--- config.mk ---
export PLATFORM = ihp-sg13g2
export DESIGN_NAME = mips_prog_loader
export DESIGN_NICKNAME = d
export VERILOG_FILES = /design/src/rtl/mips_prog_loader.sv
export SDC_FILE = /design/constraint.sdc
export NUM_CORES = 1
export LEC_CHECK = 0
export ABC_AREA = 1
export BUFFER_PORTS_ARGS = -buffer_cell sg13g2_buf_1
export CORE_AREA = 18 18 145 148
export DETAILED_ROUTE_END_ITERATION = 8
export DIE_AREA = 0 0 163 166
export GPL_TIMING_DRIVEN = 0
export PLACE_DENSITY = 0.84
export SYNTH_ARGS = -nofsm -noshare
export SYNTH_HDL_FRONTEND = slang
export SYNTH_SLANG_ARGS = --single-unit
--- constraint.sdc ---
create_clock -name clk1 -period 1.6 [get_ports clk1]
set_input_delay 0.32 -clock clk1 [delete_from_list [all_inputs] [get_ports clk1]]
set_output_delay 0.32 -clock clk1 [all_outputs]
set_load 0.01 [all_outputs]
--- src/rtl/mips_prog_loader.sv ---
// ============================================================================
//  Module      : mips_prog_loader
//  Description : Byte-stream program loader for the MIPS_32_BITS word memory.
//                Receives a framed, MSB-first byte stream
//                  ADDR(4) | COUNT(4) | COUNT x DATA(4) | CHK(1)
//                assembles big-endian 32-bit words and writes them to
//                consecutive (wrapping) word addresses. It keeps the CPU
//                halted while a frame is in progress and checks a trailing
//                XOR checksum over all data bytes.
//  Ports       : clk1 / rst        clock, synchronous active-high reset
//                in_valid/in_data  byte stream input
//                in_ready          byte accepted when in_valid & in_ready
//                mem_we/mem_addr/mem_wdata  registered word write port
//                cpu_halt          high while a frame is in progress
//                load_done         one-cycle end-of-frame pulse
//                load_err          sticky checksum mismatch flag
//                busy              frame partially received
//  Revision    : 1.0 - initial release
// ============================================================================
`timescale 1ns/1ps
`default_nettype none

module mips_prog_loader #(
    parameter int ADDR_W = 10
) (
    input  logic              clk1,
    input  logic              rst,
    input  logic              in_valid,
    input  logic [7:0]        in_data,
    output logic              in_ready,
    output logic              mem_we,
    output logic [ADDR_W-1:0] mem_addr,
    output logic [31:0]       mem_wdata,
    output logic              cpu_halt,
    output logic              load_done,
    output logic              load_err,
    output logic              busy
);

    typedef enum logic [2:0] {
        S_ADDR = 3'd0,
        S_CNT  = 3'd1,
        S_DATA = 3'd2,
        S_CHK  = 3'd3,
        S_DONE = 3'd4
    } state_t;

    state_t            r_state;
    state_t            w_state_nxt;
    logic [1:0]        r_bcnt;
    logic [23:0]       r_shift;
    logic [ADDR_W-1:0] r_waddr;
    logic [ADDR_W:0]   r_wleft;
    logic [7:0]        r_xor;
    logic              r_we;
    logic [ADDR_W-1:0] r_mem_addr;
    logic [31:0]       r_mem_wdata;
    logic              r_halt;
    logic              r_err;

    logic              w_accept;
    logic              w_word_end;
    logic [31:0]       w_word;
    logic [ADDR_W:0]   w_cnt;

    // in_ready depends on the state register only, so there is no
    // combinational path from in_valid back to in_ready.
    assign in_ready   = (r_state != S_DONE);
    assign load_done  = (r_state == S_DONE);
    assign busy       = (r_state != S_ADDR) || (r_bcnt != 2'd0);
    assign w_accept   = in_valid && (r_state != S_DONE);
    assign w_word_end = w_accept && (r_bcnt == 2'd3);
    assign w_word     = {r_shift, in_data};
    assign w_cnt      = w_word[ADDR_W:0];

    assign mem_we     = r_we;
    assign mem_addr   = r_mem_addr;
    assign mem_wdata  = r_mem_wdata;
    assign cpu_halt   = r_halt;
    assign load_err   = r_err;

    always_ff @(posedge clk1) begin
        if (rst) begin
            r_state <= S_ADDR;
        end else begin
            r_state <= w_state_nxt;
        end
    end

    always_comb begin
        w_state_nxt = r_state;
        case (r_state)
            S_ADDR: if (w_word_end) w_state_nxt = S_CNT;
            S_CNT:  if (w_word_end) w_state_nxt = (w_cnt == '0) ? S_CHK : S_DATA;
            S_DATA: if (w_word_end && (r_wleft == {{ADDR_W{1'b0}}, 1'b1})) w_state_nxt = S_CHK;
            S_CHK:  if (w_accept) w_state_nxt = S_DONE;
            S_DONE: w_state_nxt = S_ADDR;
            default: w_state_nxt = S_ADDR;
        endcase
    end

    always_ff @(posedge clk1) begin
        if (rst) begin
            r_bcnt      <= 2'd0;
            r_shift     <= 24'd0;
            r_waddr     <= '0;
            r_wleft     <= '0;
            r_xor       <= 8'd0;
            r_we        <= 1'b0;
            r_mem_addr  <= '0;
            r_mem_wdata <= 32'd0;
            r_halt      <= 1'b0;
            r_err       <= 1'b0;
        end else begin
            r_we <= 1'b0;
            if (w_accept) begin
                if (r_state != S_CHK) begin
                    r_shift <= w_word[23:0];
                    r_bcnt  <= r_bcnt + 2'd1;
                end
                case (r_state)
                    S_ADDR: begin
                        // First byte of a new frame: halt the CPU and
                        // clear the previous frame's result.
                        if (r_bcnt == 2'd0) begin
                            r_halt <= 1'b1;
                            r_err  <= 1'b0;
                            r_xor  <= 8'd0;
                        end
                        if (w_word_end) r_waddr <= w_word[ADDR_W-1:0];
                    end
                    S_CNT: begin
                        if (w_word_end) r_wleft <= w_cnt;
                    end
                    S_DATA: begin
                        r_xor <= r_xor ^ in_data;
                        if (w_word_end) begin
                            r_we        <= 1'b1;
                            r_mem_addr  <= r_waddr;
                            r_mem_wdata <= w_word;
                            r_waddr     <= r_waddr + 1'b1;
                            r_wleft     <= r_wleft - 1'b1;
                        end
                    end
                    S_CHK: begin
                        r_err  <= (in_data != r_xor);
                        r_halt <= 1'b0;
                    end
                    default: ;
                endcase
            end
        end
    end

endmodule

`default_nettype wire

==> metrics.md <==
| Metric | Value |
|---|---|
| Final Max Tran Viols | `0` |
| Share of cells above drive strength 1 | `0.0704` |
| Synth cell types | `29` |
| Core ar. | `0.0163 mm²` |
| CP arrival | `1.66 ns` |
| Post-Route WL | `17500 µm` |
| Hold slack | `0.241 ns` |
| Sw Ratio | `0.169` |
| Row count | `34` |
| DR vias/cell | `5.56` |
| Switching power | `0.905 mW` |
| IO Port Bufs | `55` |
| Post-DRT Antenna Nets | `0` |
| Tap Cells | `0` |
| Worst slack at placement | `-0.183 ns` |
| Top-count cell post-synth | `a21oi_1` |
| Syn Area/Cell | `15.7 µm²` |
| Global-route wire length before repair | `28200 µm` |
| Synth Instances | `578` |
| Yosys warnings | `1` |
| Clock Skew | `0.00514 ns` |
| Initial antenna violation count | `0` |
| Slew at the pin closest to its max-slew limit | `0.248 ns` |
| Max-cap violations | `0` |
| CP Class | `reg2reg` |
| Post-synthesis register bit count | `103` |
| Min-delay worst type | `in2reg` |
| Routed length per instance | `22.0 µm` |
| Sequential fraction of the synthesis area | `0.556` |
| Failing checks | `max-fanout violations` |
| Worst Slack Setup Final | `0.152 ns` |
| Max clock buf depth | `2` |
| Die X | `163 µm` |
| RSZ-0062 raised after global routing | `false` |
| H-tree Lvls | `4` |
| Largest net degree at the start of global routing | `17` |
| Post-Syn Area | `0.00908 mm²` |
| Slowest-stage cell, CP | `dfrbpq_1` |
| Flop pwr share | `0.676` |
| CP required | `1.81 ns` |
| Leak | `384 nW` |
| Final cell count without fillers | `795` |
| Reg clk slew, reported paths | `0.04 ns` |
| Worst path max stage delay | `0.19 ns` |
| Total track usage | `0.0903` |
| Crit-path cells | `buf_8 -> nor2_2 -> nand2_2 -> inv_2 -> nor2_2 -> nand2_2 -> nor2_2 -> nand2_1 -> buf_4 -> buf_8 -> buf_4 -> buf_8 -> buf_2 -> o21ai_1 -> a21oi_1` |
| Dominant cell type by area after synthesis | `dfrbpq_1` |
| CP endpoint kind | `flip-flop` |
| CTS root buf | `buf_4` |
| Fmax | `690 MHz` |
| Placed Area | `0.0105 mm²` |
| Outcome | `complete, but fails checks` |
| Number of nets in the layout | `799` |
| DP HPWL | `14200 µm` |
| Initial core utilization | `0.557` |
| Main flop type after synthesis | `dfrbpq_1` |
| P per Cell Area | `491 mW/mm²` |
| # DRC | `0` |
| Final design utilization | `0.670` |
| Die height | `166 µm` |
| Power Internal | `4.46 mW` |
| CP Buf/Inv Count | `7` |
| Clock latency on the worst-skew pair | `0.34 ns` |
| Tcrit/Tclk final | `0.905` |
| Clock Sinks | `103` |
| Final Setup Violations | `0` |
| Final setup TNS | `0 ns` |
| Die area | `0.0271 mm²` |
| Fin area | `0.0109 mm²` |
| GP Congestion | `0.504` |
| Comb pwr share | `0.063` |
| Ports | `59` |
| CP max FO | `8` |
| Inserted Diodes | `0` |
| Minimum clock period | `1.45 ns` |
| Dpl cells | `768` |
| Clock power frac | `0.261` |
| Synth top cells by count | `a21oi_1 (117), dfrbpq_1 (103), inv_1 (93), o21ai_1 (91), nor2_1 (36)` |
| GRT Residual Overflow | `0` |
| Max-fanout violation count | `1` |
| Worst path top cell family by delay | `buffers and inverters` |
| Dominant cells by area after synthesis | `dfrbpq_1 (56%), a21oi_1 (12%), o21ai_1 (9.1%)` |
| Drt initial violations | `321` |
| Maximum VDD drop | `0.0181 V` |
| Clock buffer count from CTS | `17` |
| Vias in the first global route | `4375` |
| Worst setup SP type | `flip-flop` |
| Vias | `4422` |
| Max-slew headroom | `0.901` |
| Drt pass-1 iters | `4` |
| Clock tree from TritonCTS | `done` |
| Area Growth Syn to Fin | `20.3%` |
| Final Power | `5.36 mW` |
| Area share of the largest cell type after synthesis | `0.556` |
| Hold Violations, Final | `0` |
| Fillers | `814` |
[timing repair]
action                     in CTS  in global routing
setup buffers                   1                  0
setup endpoints to repair      20                 13
pin swaps                       1                  1
gates resized for setup         2                  4
hold buffers                    0                  0
[cell type report]
| class | count | area [µm²] | share of cell area |
|---|---|---|---|
| buffer | 36 | 372 | 0.0341 |
| tie | 103 | 748 | 0.0685 |
| clock buffer | 17 | 392 | 0.0359 |
| inverter | 97 | 546 | 0.0500 |
| sequential | 103 | 5050 | 0.462 |
| timing repair buffer | 89 | 660 | 0.0605 |
| multi-input combinational | 341 | 3100 | 0.284 |
| clock inverter | 9 | 49.0 | 0.00449 |
[logic make-up after synthesis]
logic type                Yosys count  share of synthesized area
buffers and inverters             133                      0.101
and+or+nand+nor                   117                      0.109
xor gates and xnor gates           11                     0.0176
other                               1                   0.000800
AOI/OAI and AO/OA                 213                      0.215
DFF                               103                      0.556
[cell usage in the layout, fill, tap and decap left out, drive strengths merged]
cell type	n
xnor2	4
a22oi	1
and2	1
a21oi	117
o21ai	91
a221oi	2
nand3	9
a21o	2
nand2	34
dfrbpq	103
buf	142
nand4	3
xor2	7
nor3	16
inv	106
tiehi	103
nor4	4
nand2b	5
nand3b	1
nor2	44
[path summary, 6_finish.rpt]
| path | startpoint | slack (ns) | end | cells past startpoint |
|---|---|---|---|---|
| max | r_state[1] | 0.15 | mem_wdata[8] | 15 |
| min | in_data[2] | 0.24 | mem_wdata[2] | 3 |
| max reg2reg | r_state[1] | 0.15 | mem_wdata[8] | 15 |
| min reg2reg | mem_wdata[23] | 0.28 | mem_wdata[23] | 2 |
[registers in the layout, summed over array words and instances (netlist names)]
name	count
r_wleft	11
mem_addr	10
r_waddr	10
r_shift	24
r_xor	8
mem_we	1
mem_wdata	32
load_err	1
r_state	3
cpu_halt	1
r_bcnt	2
[worst reg2reg max path, stage delays in order, from the launching register on]
cell and delay (ns):
dfrbpq_1 0.19, buf_8 0.08, nor2_2 0.03, nand2_2 0.04, inv_2 0.04, nor2_2 0.07
nand2_2 0.08, nor2_2 0.07, nand2_1 0.06, buf_4 0.09, buf_8 0.08, buf_4 0.10
buf_8 0.09, buf_2 0.11, o21ai_1 0.13, a21oi_1 0.06
[power by group through the flow]
stage	clock [mW]	combinational, mW	sequential (mW)
after global routing	1.51	0.377	3.63
after CTS	1.42	0.326	3.62
after detailed placement	0	0.323	3.66
after global placement	0	0.296	3.66
after floorplan	0	0.229	3.65
final	1.40	0.335	3.62
[routing by layer]
layer	share of wire	GRT usage	up-vias	wire (µm)
Metal3	0.41	0.134	158	7200
Metal4	0.068	0.00327	6	1190
Metal1	-	-	2309	-
Metal2	0.52	0.235	1949	9100
Metal5	0.0011	0	-	20
No activity file was read; power rests on OpenSTA's default activity.
